File: src/rtl/pla_fsm_engine_pkg.sv
// Shared constants, entry layout and sizing helper for the PLA-style FSM engine.
package pla_fsm_engine_pkg;

  localparam int DEF_NUM_STATES = 7;
  localparam int DEF_IN_W       = 1;
  localparam int DEF_OUT_W      = 2;
  localparam int DEF_SW         = $clog2(DEF_NUM_STATES);
  localparam int DEF_DEPTH      = DEF_NUM_STATES * (2 ** DEF_IN_W);
  localparam int DEF_AW         = $clog2(DEF_DEPTH);
  localparam int DEF_DW         = DEF_SW + DEF_OUT_W;

  // State index loaded by reset, restart, upset recovery and illegal next.
  localparam int RESET_IDX = 0;

  typedef struct packed {
    logic [DEF_SW-1:0]    next_idx;
    logic [DEF_OUT_W-1:0] z;
  } pla_entry_t;

  function automatic int pla_depth(input int num_states, input int in_w);
    return num_states * (1 << in_w);
  endfunction

endpackage

File: src/rtl/pla_fsm_engine_if.sv
// Step/config/status bundle between the engine and its driver.
interface pla_fsm_engine_if
  import pla_fsm_engine_pkg::*;
#(
    parameter int NUM_STATES = DEF_NUM_STATES,
    parameter int IN_W       = DEF_IN_W,
    parameter int OUT_W      = DEF_OUT_W
) ();

    localparam int SW = $clog2(NUM_STATES);
    localparam int AW = $clog2(pla_depth(NUM_STATES, IN_W));
    localparam int DW = SW + OUT_W;

    // Handshake: in_valid has no backpressure; every cycle with in_valid=1
    // (and no restart/upset) is a step whose result appears with a one-cycle
    // out_valid pulse on the following cycle.
    logic                  in_valid;
    logic [IN_W-1:0]       x;
    logic                  restart;
    logic                  cfg_we;
    logic [AW-1:0]         cfg_addr;
    logic [DW-1:0]         cfg_data;
    logic                  err_clr;
    logic [NUM_STATES-1:0] state_oh;
    logic [OUT_W-1:0]      z;
    logic                  out_valid;
    logic                  err;

    modport master (
        output in_valid, x, restart, cfg_we, cfg_addr, cfg_data, err_clr,
        input  state_oh, z, out_valid, err
    );

    modport slave (
        input  in_valid, x, restart, cfg_we, cfg_addr, cfg_data, err_clr,
        output state_oh, z, out_valid, err
    );

endinterface

File: src/rtl/pla_fsm_engine_table.sv
// Transition table: DEPTH x DW register file, one write port, one async read port.
module pla_fsm_table #(
    parameter int DEPTH = 14,
    parameter int AW    = 4,
    parameter int DW    = 5
) (
    input  logic          clk,
    input  logic          rst_n,
    input  logic          we,
    input  logic [AW-1:0] waddr,
    input  logic [DW-1:0] wdata,
    input  logic [AW-1:0] raddr,
    output logic [DW-1:0] rdata
);

    logic [DW-1:0] mem [DEPTH];

    always_ff @(posedge clk or negedge rst_n) begin
        if (!rst_n) begin
            for (int i = 0; i < DEPTH; i++) begin
                mem[i] <= '0;
            end
        end else if (we && (32'(waddr) < DEPTH)) begin
            mem[waddr] <= wdata;
        end
    end

    // Reads see the pre-edge contents, so a same-cycle write is invisible.
    assign rdata = (32'(raddr) < DEPTH) ? mem[raddr] : '0;

endmodule

File: src/rtl/pla_fsm_engine.sv
// Table-driven one-hot FSM: each step looks up {next_idx, z} by {state, x}.
module pla_fsm_engine
  import pla_fsm_engine_pkg::*;
#(
    parameter int NUM_STATES = DEF_NUM_STATES,
    parameter int IN_W       = DEF_IN_W,
    parameter int OUT_W      = DEF_OUT_W
) (
    input logic             clk,
    input logic             rst_n,
    pla_fsm_engine_if.slave bus
);

    localparam int SW    = $clog2(NUM_STATES);
    localparam int DEPTH = pla_depth(NUM_STATES, IN_W);
    localparam int AW    = $clog2(DEPTH);
    localparam int DW    = SW + OUT_W;

    localparam logic [NUM_STATES-1:0] RESET_OH = NUM_STATES'(1) << RESET_IDX;

    logic [NUM_STATES-1:0] state_q;
    logic [OUT_W-1:0]      z_q;
    logic                  out_valid_q;
    logic                  err_q;

    logic [SW-1:0]         cur_idx;
    logic                  onehot_ok;
    logic [AW-1:0]         rd_addr;
    logic [DW-1:0]         rd_data;
    logic [SW-1:0]         rd_next;
    logic [OUT_W-1:0]      rd_z;
    logic                  next_bad;
    logic                  step;
    logic                  err_set;

    // OR-of-bits encoder: no priority, only meaningful when onehot_ok.
    always_comb begin
        cur_idx = '0;
        for (int i = 0; i < NUM_STATES; i++) begin
            if (state_q[i]) begin
                cur_idx = cur_idx | SW'(i);
            end
        end
    end

    assign onehot_ok = (state_q != '0) &&
                       ((state_q & (state_q - NUM_STATES'(1))) == '0);

    assign rd_addr  = AW'({cur_idx, bus.x});
    assign rd_next  = rd_data[DW-1:OUT_W];
    assign rd_z     = rd_data[OUT_W-1:0];
    assign next_bad = (32'(rd_next) >= NUM_STATES);
    assign step     = onehot_ok && !bus.restart && bus.in_valid;
    assign err_set  = !onehot_ok || (step && next_bad);

    pla_fsm_table #(
        .DEPTH (DEPTH),
        .AW    (AW),
        .DW    (DW)
    ) u_table (
        .clk   (clk),
        .rst_n (rst_n),
        .we    (bus.cfg_we),
        .waddr (bus.cfg_addr),
        .wdata (bus.cfg_data),
        .raddr (rd_addr),
        .rdata (rd_data)
    );

    always_ff @(posedge clk or negedge rst_n) begin
        if (!rst_n) begin
            state_q     <= RESET_OH;
            z_q         <= '0;
            out_valid_q <= 1'b0;
            err_q       <= 1'b0;
        end else begin
            out_valid_q <= 1'b0;
            if (!onehot_ok || bus.restart) begin
                state_q <= RESET_OH;
                z_q     <= '0;
            end else if (bus.in_valid) begin
                state_q     <= next_bad ? RESET_OH : (NUM_STATES'(1) << rd_next);
                z_q         <= rd_z;
                out_valid_q <= 1'b1;
            end
            // A newly detected error beats a same-cycle clear.
            if (err_set) begin
                err_q <= 1'b1;
            end else if (bus.err_clr) begin
                err_q <= 1'b0;
            end
        end
    end

    assign bus.state_oh  = state_q;
    assign bus.z         = z_q;
    assign bus.out_valid = out_valid_q;
    assign bus.err       = err_q;

endmodule

File: src/flat_wrapper.sv
// flat-port wrapper written by rule: the top's interface ports become plain ports
module pla_fsm_engine_flat import pla_fsm_engine_pkg::*;
#(
    parameter int NUM_STATES = DEF_NUM_STATES,
    parameter int IN_W       = DEF_IN_W,
    parameter int OUT_W      = DEF_OUT_W
)
  (clk, rst_n, bus_in_valid, bus_x, bus_restart, bus_cfg_we, bus_cfg_addr, bus_cfg_data, bus_err_clr, bus_state_oh, bus_z, bus_out_valid, bus_err);
  pla_fsm_engine_if #(.NUM_STATES(NUM_STATES), .IN_W(IN_W), .OUT_W(OUT_W)) bus_i ();
  input logic clk;
  input logic rst_n;
  input wire logic [$bits(bus_i.in_valid)-1:0] bus_in_valid;
  input wire logic [$bits(bus_i.x)-1:0] bus_x;
  input wire logic [$bits(bus_i.restart)-1:0] bus_restart;
  input wire logic [$bits(bus_i.cfg_we)-1:0] bus_cfg_we;
  input wire logic [$bits(bus_i.cfg_addr)-1:0] bus_cfg_addr;
  input wire logic [$bits(bus_i.cfg_data)-1:0] bus_cfg_data;
  input wire logic [$bits(bus_i.err_clr)-1:0] bus_err_clr;
  output wire logic [$bits(bus_i.state_oh)-1:0] bus_state_oh;
  output wire logic [$bits(bus_i.z)-1:0] bus_z;
  output wire logic [$bits(bus_i.out_valid)-1:0] bus_out_valid;
  output wire logic [$bits(bus_i.err)-1:0] bus_err;
  assign bus_i.in_valid = bus_in_valid;
  assign bus_i.x = bus_x;
  assign bus_i.restart = bus_restart;
  assign bus_i.cfg_we = bus_cfg_we;
  assign bus_i.cfg_addr = bus_cfg_addr;
  assign bus_i.cfg_data = bus_cfg_data;
  assign bus_i.err_clr = bus_err_clr;
  assign bus_state_oh = bus_i.state_oh;
  assign bus_z = bus_i.z;
  assign bus_out_valid = bus_i.out_valid;
  assign bus_err = bus_i.err;
  pla_fsm_engine #(.NUM_STATES(NUM_STATES), .IN_W(IN_W), .OUT_W(OUT_W)) u_core (.clk(clk), .rst_n(rst_n), .bus(bus_i));
endmodule
File: config.mk
export PLATFORM = asap7
export DESIGN_NAME = pla_fsm_engine_flat
export DESIGN_NICKNAME = d
export VERILOG_FILES = /design/src/rtl/pla_fsm_engine_pkg.sv /design/src/rtl/pla_fsm_engine_if.sv /design/src/rtl/pla_fsm_engine_table.sv /design/src/rtl/pla_fsm_engine.sv /design/src/flat_wrapper.sv
export SDC_FILE = /design/constraint.sdc
export NUM_CORES = 1
export LEC_CHECK = 0
export ABC_AREA = 1
export BUFFER_PORTS_ARGS = -buffer_cell BUFx4_ASAP7_75t_R
export CAP_MARGIN = 20
export CORE_MARGIN = 1.5
export CORE_UTILIZATION = 60
export CORNER = BC
export CTS_CLUSTER_DIAMETER = 5
export DETAILED_ROUTE_END_ITERATION = 6
export HOLD_SLACK_MARGIN = 15.0
export PLACE_DENSITY_LB_ADDON = 0.3
export SKIP_LAST_GASP = 1
export SYNTH_ARGS = -nofsm -noshare
export SYNTH_HDL_FRONTEND = slang
export SYNTH_SLANG_ARGS = --single-unit
File: constraint.sdc
# times in ps, capacitances in fF
create_clock -name clk -period 267 [get_ports clk]
set_clock_uncertainty 5 [all_clocks]
set_input_delay 13.35 -clock clk [delete_from_list [all_inputs] [get_ports clk]]
set_output_delay 13.35 -clock clk [all_outputs]
set_load 3 [all_outputs]
# Word level (Yosys, flattened, before mapping)
# Index checks and enable logic that the tools add are counted.
# word_totals
regBits	81
input_bits	16
output_inout_bits	11
word_cells	65
# op_classes
n_addsub	1
order_cmp	6
shift	1
muxes	22
n_bitwise	3
reduce_logical	14
# op_table
op	n
$bwmux 70	1
$mux 7	3
$bmux 5 s4	1
$demux 5 s4	1
$mux 5	4
$ge 5x5->1 const B	2
$not 4->5	2
$mux 3	3
$lt 4x4->1 const B	2
$mux 2	4
$and 7x7->7	1
$logic_not 7->1	1
$reduce_bool 7->1	1
$shl 1x3->7 const A	1
$sub 7x1->7 const B	1
$logic_and 1x1->1	6
$lt 5x1->1 const B	1
$mux 1	5
$reduce_bool 2->1	2
$ge 3x3->1 const B	1
$logic_not 1->1	2
$logic_or 1x1->1	2

# Depth between registers and ports, before layout
# Gate-level depths: netlist of run 1.
# depth
ltp_word	15
mapped_depth	11
mapped_depth_nobuf	10

# Modules after synthesis
# Synthesis of run 1 repeated with hierarchy kept, for this count alone.
# hier_totals
hier_cells	478
area_unflattened_um2	69.765
# by_module_without_submodules
module	n_inst	cells_each	area_each_um2	seq_area_each_um2
pla_fsm_table	1	389	57.474	26.536
pla_fsm_engine	1	89	12.291	4.170

# Least setup slack after synthesis of run 1
# No wires, ideal clock.
# synth_timing
path_kind	register to register
startpoint	reg u_core.state_q[1] (netlist: u_core.bus.state_oh[1])
endpoint	reg u_core.state_q[0] (netlist: u_core.bus.state_oh[0])
setup_time_ps	14.9
arrival_ps	201.3
required_ps	247.1
setup_slack_ps	45.8
path_stages_with_launch	11
path_buffers	1
synth_period_minus_slack_ps	221.2
cell_sequence	DFFASRHQNx1 > NAND3x2 > INVx6 > BUFx12f > NOR2x2 > OAI21x1 > NAND2x2 > NAND2x2 > NOR2x1 > NOR2x1 > NOR2x2
# synth_between
elab_chain_len	15
word_cells_on_any_way	25
classes_between	add/sub (1); order compare (2); shift (1); mux (13); bitwise (2); reduce/logical (6)
# synth_rtl
item	line	text
start: declaration	pla_fsm_engine.sv:21	logic [NUM_STATES-1:0] state_q;
start signal: assignment	pla_fsm_engine.sv:82	state_q <= next_bad ? RESET_OH : (NUM_STATES'(1) << rd_next);
$mux 1	pla_fsm_engine.sv:40	if (state_q[i]) begin
$mux 2 (2 in series)	pla_fsm_engine.sv:40	
$mux 3 (3 in series)	pla_fsm_engine.sv:40	
$not 4->5 (not written as such)	pla_fsm_engine_table.sv:29	assign rdata = (32'(raddr) < DEPTH) ? mem[raddr] : '0;
$bmux 5 s4	pla_fsm_engine_table.sv:29	
$mux 5 (not written as such) (2 in series)	pla_fsm_engine_table.sv:29	
$mux 5	pla_fsm_engine_table.sv:29	
$ge 3x3->1 or $shl 1x3->7 (tied branches)	pla_fsm_engine.sv:52, pla_fsm_engine.sv:82	
$mux 7	pla_fsm_engine.sv:82	
$mux 7	pla_fsm_engine.sv:81	end else if (bus.in_valid) begin
$mux 7	pla_fsm_engine.sv:78	if (!onehot_ok || bus.restart) begin
# Parallel ways exist; a longest one is shown, timed or not. The select of a mux whose other input is x is not followed.
# A chain may end at the register's enable or synchronous reset.

# Final worst setup path of run 1
# layout_timing
startpoint	reg u_core.state_q[3] (netlist: u_core.bus.state_oh[3])
endpoint	reg u_core.err_q (netlist: u_core.bus.err)
# layout_between
elab_chain_len	13
word_cells_on_any_way	23
classes_between	add/sub (1); order compare (2); mux (9); bitwise (2); reduce/logical (9)
# layout_rtl
item	line	text
$mux 2	pla_fsm_engine.sv:40	
$mux 3 (3 in series)	pla_fsm_engine.sv:40	
$not 4->5 (not written as such)	pla_fsm_engine_table.sv:29	
$bmux 5 s4	pla_fsm_engine_table.sv:29	
$mux 5 (not written as such) (2 in series)	pla_fsm_engine_table.sv:29	
$mux 5	pla_fsm_engine_table.sv:29	
$ge 3x3->1	pla_fsm_engine.sv:52	assign next_bad = (32'(rd_next) >= NUM_STATES);
$logic_and 1x1->1	pla_fsm_engine.sv:54	assign err_set = !onehot_ok || (step && next_bad);
$logic_or 1x1->1 (*)	pla_fsm_engine.sv:54	
$mux 1 or $reduce_bool 2->1 (tied branches)	n/a	
end signal: assignment	pla_fsm_engine.sv:75	err_q <= 1'b0;
end signal: assignment	pla_fsm_engine.sv:88	err_q <= 1'b1;
end signal: assignment	pla_fsm_engine.sv:90	err_q <= 1'b0;
end: declaration	pla_fsm_engine.sv:24	logic err_q;
# Every way passes the cells marked *; elsewhere a longest branch is shown, timed or not. The select of a mux whose other input is x is not followed.

==> results of run 1 <==
## power by group through the flow
stage	logic, mW	registers [mW]	clock network (mW)
6_report	1.42	0.687	0.254
5_1_grt	1.49	0.694	0.271
4_1_cts	1.42	0.686	0.256
3_5_place_dp	1.38	0.698	0
3_3_place_gp	1.35	0.695	0
2_1_floorplan	1.26	0.678	0
## routing by layer
layer	share of wire [%]	wire length (µm)
M3	50	647
M6	0	0
M2	36	466
M7	0	0
M5	2.1	27
M4	11	143
## stage by stage
| step | cell area (µm²) | cells | util (%) | worst slack (ps) | power [mW] |
|---|---|---|---|---|---|
| after global placement | 74.0 | 640 | 68.1 | 26.7 | 2.05 |
| final | 78.2 | 693 | 72.0 | 12.7 | 2.36 |
| after global routing | 78.2 | 693 | 72.0 | 5.15 | 2.45 |
| after floorplan | 71.2 | 563 | - | 45.8 | 1.94 |
| after detailed placement | 74.0 | 640 | 68.1 | 21.1 | 2.08 |
| after CTS | 77.8 | 688 | 71.7 | 13.7 | 2.36 |
## cell families after synthesis
family                 Yosys count  synth area share, %
AND/OR/NAND/NOR                182                 25.7
XOR/XNOR                         1                0.259
AO/OA/AOI/OAI                  150                 22.2
other                            1               0.0646
buffers and inverters           68                 6.42
flip-flops                      81                 45.4
## registers in the layout (all words and copies together), names as in the netlist
name and cells:
u_core.bus.z 2, u_core.bus.err 1, u_core.bus.state_oh 7, u_core.bus.out_valid 1, u_core.u_table.mem 70
## cell usage after synthesis, types with 2 or more instances
library cell	n	area (µm²)
OR2x2	4	0.350
BUFx6f	2	0.292
OA21x2	6	0.612
NAND2x2	7	1.02
AOI211x1	3	0.525
AO21x1	88	7.70
AOI21x1	19	2.22
OAI21x1	31	3.62
BUFx3	3	0.262
NOR2x1	103	9.01
NOR2x2	6	0.875
AND3x1	19	1.66
DFFASRHQNx1	81	30.7
OA211x2	2	0.233
NOR3x2	2	0.583
AND2x2	6	0.525
BUFx2	24	1.75
INVx1	35	1.53
NAND2x1	32	2.80
## cell usage in the layout, fill, tap and decap left out, drive strengths merged, types with 2 or more instances in the layout
cell type / Yosys / routed
AND2: 6 / 6
OA21: 6 / 6
NOR3: 2 / 2
AOI21: 19 / 19
OA211: 2 / 2
OR2: 4 / 4
DFFASRHQN: 81 / 81
AO21: 88 / 88
TIEHI: 1 / 81
AND3: 19 / 19
NAND2: 39 / 39
NOR2: 109 / 109
BUF: 30 / 80
INV: 38 / 42
NAND3: 2 / 2
AOI211: 3 / 3
OAI21: 31 / 31
## worst paths after layout
path	endpoint	slack (ps)	depth (start not counted)
setup / recovery	u_core.bus.err	13	10
min in group asynchronous	u_core.bus.state_oh[0]	24	7
max in group asynchronous	u_core.bus.state_oh[4]	161	7
hold reg to reg	u_core.bus.z[0]	47	3
hold / removal	u_core.u_table.mem[1]	19	4
setup reg to reg	u_core.bus.err	13	10
## layout make-up
| class | count | area [µm²] |
|---|---|---|
| timing repair buffer | 68 | 5.95 |
| tap | 76 | 2.22 |
| inverter | 38 | 1.78 |
| multi-input combinational | 333 | 32.6 |
| clock buffer | 12 | 1.08 |
| tie | 81 | 3.54 |
| sequential | 81 | 30.7 |
| clock inverter | 4 | 0.321 |
| fill | 555 | 30.4 |
## repair_timing
action                                  CTS  global route
hold buffers                             32             5
endpoints found under the setup margin    0             0
endpoints found under the hold margin   162            26
setup buffers                             0             0
## worst max-delay path: cells and delay by family, from the launching register on
kind | cells | cell delay, ps
simple gates | 5 | 101
buf+inv | 3 | 42
flops | 1 | 70
compound gates | 2 | 20
==> out/metrics.cfg, run 1 <==
[worst_setup_path]
worstPathMaxFanout = 15
required_ps = 301
crit_top_cell = NAND2x1
cp-start-kind = flip-flop
r2r_start = u_core.bus.state_oh[3]
path_cells = NAND3x2 > INVx6 > NAND2x1 > AOI21x1 > NAND2x1 > NAND2x1 > NOR2x1 > INVx2 > OAI21x1 > BUFx2
end_kind = flip-flop
crit_start = u_core.bus.state_oh[3]
crit_type = reg2reg
cpPeakStageDelay_ps = 70
critical_path_arrival_ps = 289
critPathSlowestCell = DFFASRHQNx1

[yosys]
async_reset_ff_share_pct = 100
synth_cell_types = 29
ys.flop_type = DFFASRHQNx1
yosysWarnings = 1
syn_inst = 483
yosysSeqAreaShare_pct = 45.4
syn_area_um2 = 67.7
synth-seq-cells = 81
avgSynthCellArea_um2 = 0.140

[routing]
routedWlPerCell_um = 1.85
drtIter0Drc = 136
num_vias = 4514
drtAntennaViolNets = 0
drc = 0
viasPerCell = 6.51
routed_wl_um = 1280
first_pass_iters = 4

[global_routing]
gr-total-overflow = 0
grt_max_degree = 81
use_m2_pct = 21.6
grt_pass1_vias = 4198
use_m3_pct = 18.1
grt_use_total_pct = 9.05
gr-usage-m4_pct = 1.99
grt_pass1_wl_um = 2140
top_usage_layer = M2

[clock_network]
cts_buffers = 9
path_clk_slew_ps = 29
clock_latency_ps = 50
cts_tree = built
cts_root_buffer = BUFx2
cts.path.max_buffers = 2
cts_sinks = 81
cts.htree.levels = 3

[pwr]
p_sw_mw = 1.13
p_per_area_nw_per_um2 = 30200
comb_power_share_pct = 60.2
swShare_pct = 48.0
vdd_ir_drop_max_v = 0.0197
pwr-share-seq_pct = 29.1
leakagePower_nw = 36.2
clkPwrFrac_pct = 10.7
power.internal_mw = 1.23

[job]
maxCapViolCount = 0

[place]
place.gp.congestion = 0.527
dp_hpwl_um = 909
io_buffers = 26

[floorplanning]
die-area_um2 = 186
rows = 38
ios = 27
dieHeight_um = 13.6
dieWidth_um = 13.6
start_util_pct = 62.3
core_um2 = 109

[hold_path]
min_path_type = in2reg
min-delay-start = bus_cfg_addr[2]

[layout]
drive_above_1_share_pct = 19.6
syn_to_final_growth_pct = 15.5
insertedDiodeCount = 0
finish.net_count = 628

[timing]
worstMarginPinSlew_ps = 175
rsz0062_at_grt = no
fmax_mhz = 3930
period_share_pct = 95.2
hold_violations = 0
final-max-slew-violation-count = 0
hold_ws_ps = 19.2
setup_viol = 0
slew_headroom_pct = 45.2
final.min_clock_period_ps = 254
setup_tns_ps = 0

[run_status]
status = finished clean

Power figures use the tool's default switching activity.
==> run 2: changes to the inputs <==
==> constraint.sdc (replaced) <==
# times in ps, capacitances in fF
create_clock -name clk -period 295 [get_ports clk]
set_clock_uncertainty 5 [all_clocks]
set_input_delay 14.75 -clock clk [delete_from_list [all_inputs] [get_ports clk]]
set_output_delay 14.75 -clock clk [all_outputs]
set_load 3 [all_outputs]
==> out/metrics.cfg, run 2 (synthesized netlist as in run 1, its figures left out) <==
[pwr]
finalPower_mw = 2.16  ; -8.7%
leakagePower_nw = 36.0  ; -0.69%
p_per_area_nw_per_um2 = 27800  ; -8.2%
vdd_ir_drop_max_v = 0.0182  ; -7.3%

[worst_setup_path]
path_cells = NAND3x2 > BUFx3 > OAI21x1 > NAND2x1 > AOI21x1 > NOR2x2 > NAND2x2 > OAI21x1 > BUFx2
critical_path_arrival_ps = 283  ; -6 ps
worstPathMaxFanout = 17  ; +2
cpPeakStageDelay_ps = 70  ; about the same
r2r-end = u_core.bus.err
crit_top_cell = OAI21x1
crit_type = reg2reg
critPathSlowestCell = DFFASRHQNx1
required_ps = 325  ; +24 ps
path_delay_family = simple AND/OR/NAND/NOR gates
cp-start-kind = flip-flop
end_kind = flip-flop
regToRegSetupSlack_ps = 43  ; +30 ps
r2r_start = u_core.bus.state_oh[3]
cp.buffers_inverters = 2  ; -1
ff2ff_path_depth = 9  ; -1

[hold_path]
min-delay-start = bus_cfg_data[1]
whs_path_depth = 4  ; unchanged
holdPathEnd = u_core.u_table.mem[66]
min_path_type = in2reg

[layout]
largest-register = u_core.u_table.mem
insertedDiodeCount = 0  ; unchanged
drive_above_1_share_pct = 18.4  ; -1.2 points
finish.net_count = 619  ; -1.4%
largest_reg_flops = 70  ; unchanged
design_area_um2 = 77.7  ; -0.56%
final_common_cell = NOR2x1
syn_to_final_growth_pct = 14.9
fillers = 541  ; -2.5%
final_cell_mix = NOR2x1 (103), AO21x1 (88), DFFASRHQNx1 (81), TIEHIx1 (81), BUFx2 (39)

[floorplanning]
core_um2 = 109  ; unchanged
dieHeight_um = 13.6  ; unchanged
start_util_pct = 62.3  ; unchanged
ios = 27  ; unchanged
rows = 38  ; unchanged
die-area_um2 = 186  ; unchanged
dieWidth_um = 13.6  ; unchanged

[routing]
drtAntennaViolNets = 0  ; unchanged
drtIter0Drc = 146  ; +7.4%
drc = 0  ; unchanged
num_vias = 4556  ; +0.93%
wl_m2_um = 471  ; +1.1%
first_pass_iters = 2  ; -2
routedWlPerCell_um = 1.84  ; -0.50%
wl_m3_um = 632  ; -2.3%
routed_wl_um = 1260  ; -1.8%
viasPerCell = 6.66  ; +2.3%
dr_wl_m4_um = 140  ; -2.1%

[timing]
hold_ws_ps = 18.8  ; -0.425 ps
final.min_clock_period_ps = 252  ; -2.12 ps
setup_viol = 0  ; unchanged
hold_violations = 0  ; unchanged
fmax_mhz = 3970  ; +0.84%
rsz0062_at_grt = no
final-max-slew-violation-count = 0  ; unchanged
setup_tns_ps = 0  ; unchanged
slew_headroom_pct = 55.5  ; +10 points
period_share_pct = 85.5  ; -9.8 points
worstMarginPinSlew_ps = 142  ; -32.8 ps
setup_ws_ps = 42.8  ; +30.1 ps

[clock_network]
cts_buffers = 9  ; unchanged
clock_latency_ps = 48  ; -2 ps
cts_sinks = 81  ; unchanged
cts.path.max_buffers = 2  ; unchanged
path_clk_slew_ps = 28  ; about the same
cts.htree.levels = 3  ; unchanged
cts_root_buffer = BUFx2
cts_tree = built

[run_status]
status = finished clean

[job]
maxCapViolCount = 0  ; unchanged

[global_routing]
grt_max_degree = 81  ; unchanged
grt_pass1_vias = 3975  ; -5.3%
grt_use_total_pct = 8.61  ; -0.44 points
gr-total-overflow = 0  ; unchanged
grt_pass1_wl_um = 2030  ; -5.1%

[place]
io_buffers = 26  ; unchanged
place.gp.congestion = 0.542  ; +2.9%
dp_worst_setup_slack_ps = 51.6  ; +30.6 ps
placed_cell_area_um2 = 73.9  ; -0.12%
dp_hpwl_um = 878  ; -3.4%

## run 2: cell types whose count changed in the layout (fill, tap and decap cells not counted)
cell	before	now
BUFx2	46	39
BUFx8	3	4
BUFx3	4	3
INVx4	2	0
INVx3	3	2
BUFx12	0	1
## run 2: per-layer routing
metal  vias up  track usage (%)  part of all wire (%)
M1        1718                -                     -
M3         307             17.3                    50
M2        2514             20.8                    37
M6           0                0                     0
M7           -                0                     0
M4          17             2.19                    11
M5           0             1.80                   1.3
## run 2: final cells by class
class | instances | area, µm² | area share [%]
multi-input cells | 333 | 32.6 | 41.9
flip-flops and latches | 81 | 30.7 | 39.5
repair buffers | 59 | 5.28 | 6.79
tie cells | 81 | 3.54 | 4.56
well taps | 76 | 2.22 | 2.85
inverters | 38 | 1.78 | 2.29
clock buffers | 15 | 1.56 | 2.01
clock inverters | 1 | 0.0729 | 0.0938
## run 2: per-stage QoR
stage | utilization, % | instances
finish | 71.6 | 684
global route | 71.6 | 684
CTS | 71.6 | 684
detailed placement | 68.0 | 639
global placement | 68.0 | 639
floorplan | - | 563
## run 2: tightest hold or removal path, stage by stage
cell and delay (ps):
BUFx2 10, BUFx4 17, BUFx2 23, AO21x1 20
## run 2: worst max path at each step
stage                                      start                endpoint  slack, ps  cells past startpoint
after floorplan           u_core.bus.state_oh[1]  u_core.bus.state_oh[0]         74                     10
after global placement    u_core.bus.state_oh[5]  u_core.bus.state_oh[0]         57                      8
after detailed placement  u_core.bus.state_oh[3]  u_core.bus.state_oh[0]         52                      8
after CTS                 u_core.bus.state_oh[3]          u_core.bus.err         44                      9
after global routing      u_core.bus.state_oh[5]  u_core.bus.state_oh[0]         35                      9
final                     u_core.bus.state_oh[3]          u_core.bus.err         43                      9
## run 2: what timing repair did
action / CTS / global route
hold buffers: 29 / 0
endpoints found under the hold margin: 162 / 0
setup buffers: 0 / 0
setup endpoints to repair: 0 / 0
## run 2: report_power, final
| part | leakage [nW] | total [mW] | switching [mW] | internal, mW |
|---|---|---|---|---|
| clock | 1.21 | 0.257 | 0.137 | 0.120 |
| sequential | 9.38 | 0.624 | 0.110 | 0.514 |
| combinational | 25.4 | 1.28 | 0.768 | 0.509 |
| total | 36.0 | 2.16 | 1.02 | 1.14 |
==> run 3: changes to the inputs <==
--- a/config.mk
+++ b/config.mk
@@ -8,6 +8,7 @@
 export ABC_AREA = 1
 export BUFFER_PORTS_ARGS = -buffer_cell BUFx4_ASAP7_75t_R
 export CAP_MARGIN = 20
+export CORE_ASPECT_RATIO = 1.25
 export CORE_MARGIN = 1.5
 export CORE_UTILIZATION = 60
 export CORNER = BC
@@ -16,6 +17,9 @@
 export HOLD_SLACK_MARGIN = 15.0
 export PLACE_DENSITY_LB_ADDON = 0.3
 export SKIP_LAST_GASP = 1
+export SLEW_MARGIN = 15
 export SYNTH_ARGS = -nofsm -noshare
 export SYNTH_HDL_FRONTEND = slang
+export SYNTH_HIERARCHICAL = 1
+export SYNTH_MINIMUM_KEEP_SIZE = 0
 export SYNTH_SLANG_ARGS = --single-unit
==> out/metrics.cfg, run 3 <==
[worst_setup_path]
cp-start-kind = flip-flop
end_kind = flip-flop
required_ps = 325  ; about the same
crit_type = reg2reg
critical_path_arrival_ps = 320  ; +37 ps
worstPathMaxFanout = 21  ; +4
regToRegSetupSlack_ps = 6  ; -37 ps

[hold_path]
min_path_type = in2reg

[yosys]
syn_area_um2 = 69.8  ; +3.1%
synth-seq-cells = 81  ; unchanged
yosysSeqAreaShare_pct = 44.0  ; -1.4 points
synth_cell_types = 31  ; +6.9%
async_reset_ff_share_pct = 100  ; unchanged
avgSynthCellArea_um2 = 0.146  ; +4.2%
syn_inst = 478  ; -1.0%
synth.most_common_cell = NAND2x1
synth.largest_area_cell = DFFASRHQNx1
yosysTopAreaCellShare_pct = 44.0  ; -1.4 points
synth_commonest_cells = NAND2x1 (112), DFFASRHQNx1 (81), OA21x2 (55)
ys.flop_type = DFFASRHQNx1
synth.area.top_cells = DFFASRHQNx1 (44%), NAND2x1 (14%), OA21x2 (8.0%)
yosysWarnings = 34  ; +33

[floorplanning]
rows = 44  ; +16%
dieHeight_um = 15.1  ; +11%
dieWidth_um = 12.6  ; -7.2%
ios = 27  ; unchanged
die-area_um2 = 190  ; +2.6%
core_um2 = 114  ; +5.2%
start_util_pct = 61.1  ; -1.2 points

[timing]
final.min_clock_period_ps = 289  ; +37.1 ps
fmax_mhz = 3460  ; -13%
period_share_pct = 98.1  ; +13 points
worstMarginPinSlew_ps = 154  ; +12.0 ps
final-max-slew-violation-count = 0  ; unchanged
slew_headroom_pct = 51.7  ; -3.7 points
setup_viol = 0  ; unchanged
hold_violations = 0  ; unchanged

[global_routing]
grt_pass1_wl_um = 2210  ; +8.9%
gr-total-overflow = 0  ; unchanged
grt_pass1_vias = 4385  ; +10%
grt_max_degree = 81  ; unchanged
grt_use_total_pct = 8.96  ; +0.34 points

[layout]
final_cell_mix = NAND2x1 (110), DFFASRHQNx1 (81), TIEHIx1 (81)
largest-register = u_core/u_table/mem
final_common_cell = NAND2x1
design_area_um2 = 80.9  ; +4.1%
final_util_pct = 70.8  ; -0.75 points
finish.net_count = 625  ; +0.97%
syn_to_final_growth_pct = 15.9
insertedDiodeCount = 0  ; unchanged
drive_above_1_share_pct = 27.0  ; +8.6 points
largest_reg_flops = 70  ; unchanged

[routing]
drtIter0Drc = 131  ; -10%
drtAntennaViolNets = 0  ; unchanged
routed_wl_um = 1360  ; +8.0%
first_pass_iters = 4  ; +2
dr_wl_m4_um = 124  ; -11%
viasPerCell = 6.75  ; +1.3%
routedWlPerCell_um = 1.94  ; +5.2%
drc = 0  ; unchanged
wl_m2_um = 439  ; -6.8%
wl_m3_um = 779  ; +23%
num_vias = 4739  ; +4.0%

[clock_network]
clock_latency_ps = 49  ; about the same
cts_tree = built
cts.path.max_buffers = 2  ; unchanged
cts_buffers = 9  ; unchanged
cts_root_buffer = BUFx4
cts.htree.levels = 3  ; unchanged
path_clk_slew_ps = 18  ; -10 ps
cts_sinks = 81  ; unchanged

[pwr]
leakagePower_nw = 41.8  ; +16%
vdd_ir_drop_max_v = 0.0130  ; -29%
p_per_area_nw_per_um2 = 24900  ; -10%

[place]
io_buffers = 26  ; unchanged
place.gp.congestion = 0.577  ; +6.3%
dp_hpwl_um = 954  ; +8.7%
placed_cell_area_um2 = 76.5  ; +3.5%

[run_status]
status = finished clean

[job]
maxCapViolCount = 0  ; unchanged

## run 3: stage by stage
stage | setup slack (ps) | std cells | total power, mW | setup TNS (ps) | hold slack [ps]
6_report | 5.74 | 702 | 2.01 | 0 | 18.4
2_1_floorplan | 25.4 | 557 | 1.58 | 0 | -16.0
3_3_place_gp | 25.3 | 654 | 1.67 | 0 | 33.2
5_1_grt | -0.287 | 702 | 2.07 | -0.287 | 18.2
4_1_cts | 6.50 | 700 | 1.99 | 0 | 17.4
3_5_place_dp | 21.9 | 654 | 1.68 | 0 | 33.9
## run 3: kinds of logic after synthesis
group           after synthesis  synth area share (%)
compound gates              152                  23.4
simple gates                189                  26.3
flops                        81                  44.0
xor+xnor                      2                 0.481
buf+inv                      52                  5.66
other cells                   2                 0.125
## run 3: path summary, 6_finish.rpt
path | startpoint | to | cells past startpoint
worst max-delay path | u_core/bus.state_oh[3] | u_core/bus.state_oh[0] | 12
worst min-delay path | bus_cfg_we | u_core/u_table/mem[6] | 4
worst max register to register | u_core/bus.state_oh[3] | u_core/bus.state_oh[0] | 12
worst min register to register | u_core/bus.z[0] | u_core/bus.z[0] | 1
max in group asynchronous | rst_n | u_core/bus.state_oh[4] | 7
min in group asynchronous | rst_n | u_core/bus.state_oh[0] | 7
## run 3: power breakdown
part	switching [mW]	internal (mW)	leakage, nW
Sequential	0.0854	0.504	9.78
Clock	0.148	0.137	1.46
Combinational	0.676	0.462	30.5
## run 3: area by class of cell
class / instances / area, µm²
multi-input combinational: 343 / 35.1
fill: 614 / 33.3
sequential: 81 / 30.7
timing repair buffer: 63 / 5.67
tie: 81 / 3.54
tap: 88 / 2.57
clock buffer: 13 / 1.57
inverter: 30 / 1.43
clock inverter: 3 / 0.262
## run 3: per-layer routing
layer	track usage, %	vias up	part of all wire [%]
M6	0	0	0
M3	20.6	283	57
M2	19.0	2690	32
M5	1.70	0	1.4
M1	-	1742	-
M7	0	-	0
M4	1.71	24	9.1
## run 3: worst max-delay path, stage by stage (launching register included)
cell	delay (ps)
DFFASRHQNx1	54
INVx1	13
OR3x1	30
BUFx6f	24
NOR2x1	21
AND3x1	24
OAI21x1	8
NAND2x1	21
AND3x1	25
AO21x1	15
AOI21x1	7
BUFx2	16
OAI21x1	5
## run 3: what timing repair did
action                                  in CTS  in global routing
hold buffers                                30                  0
setup buffers                                0                  2
hold endpoints to repair                   161                  0
endpoints found under the setup margin       0                  1
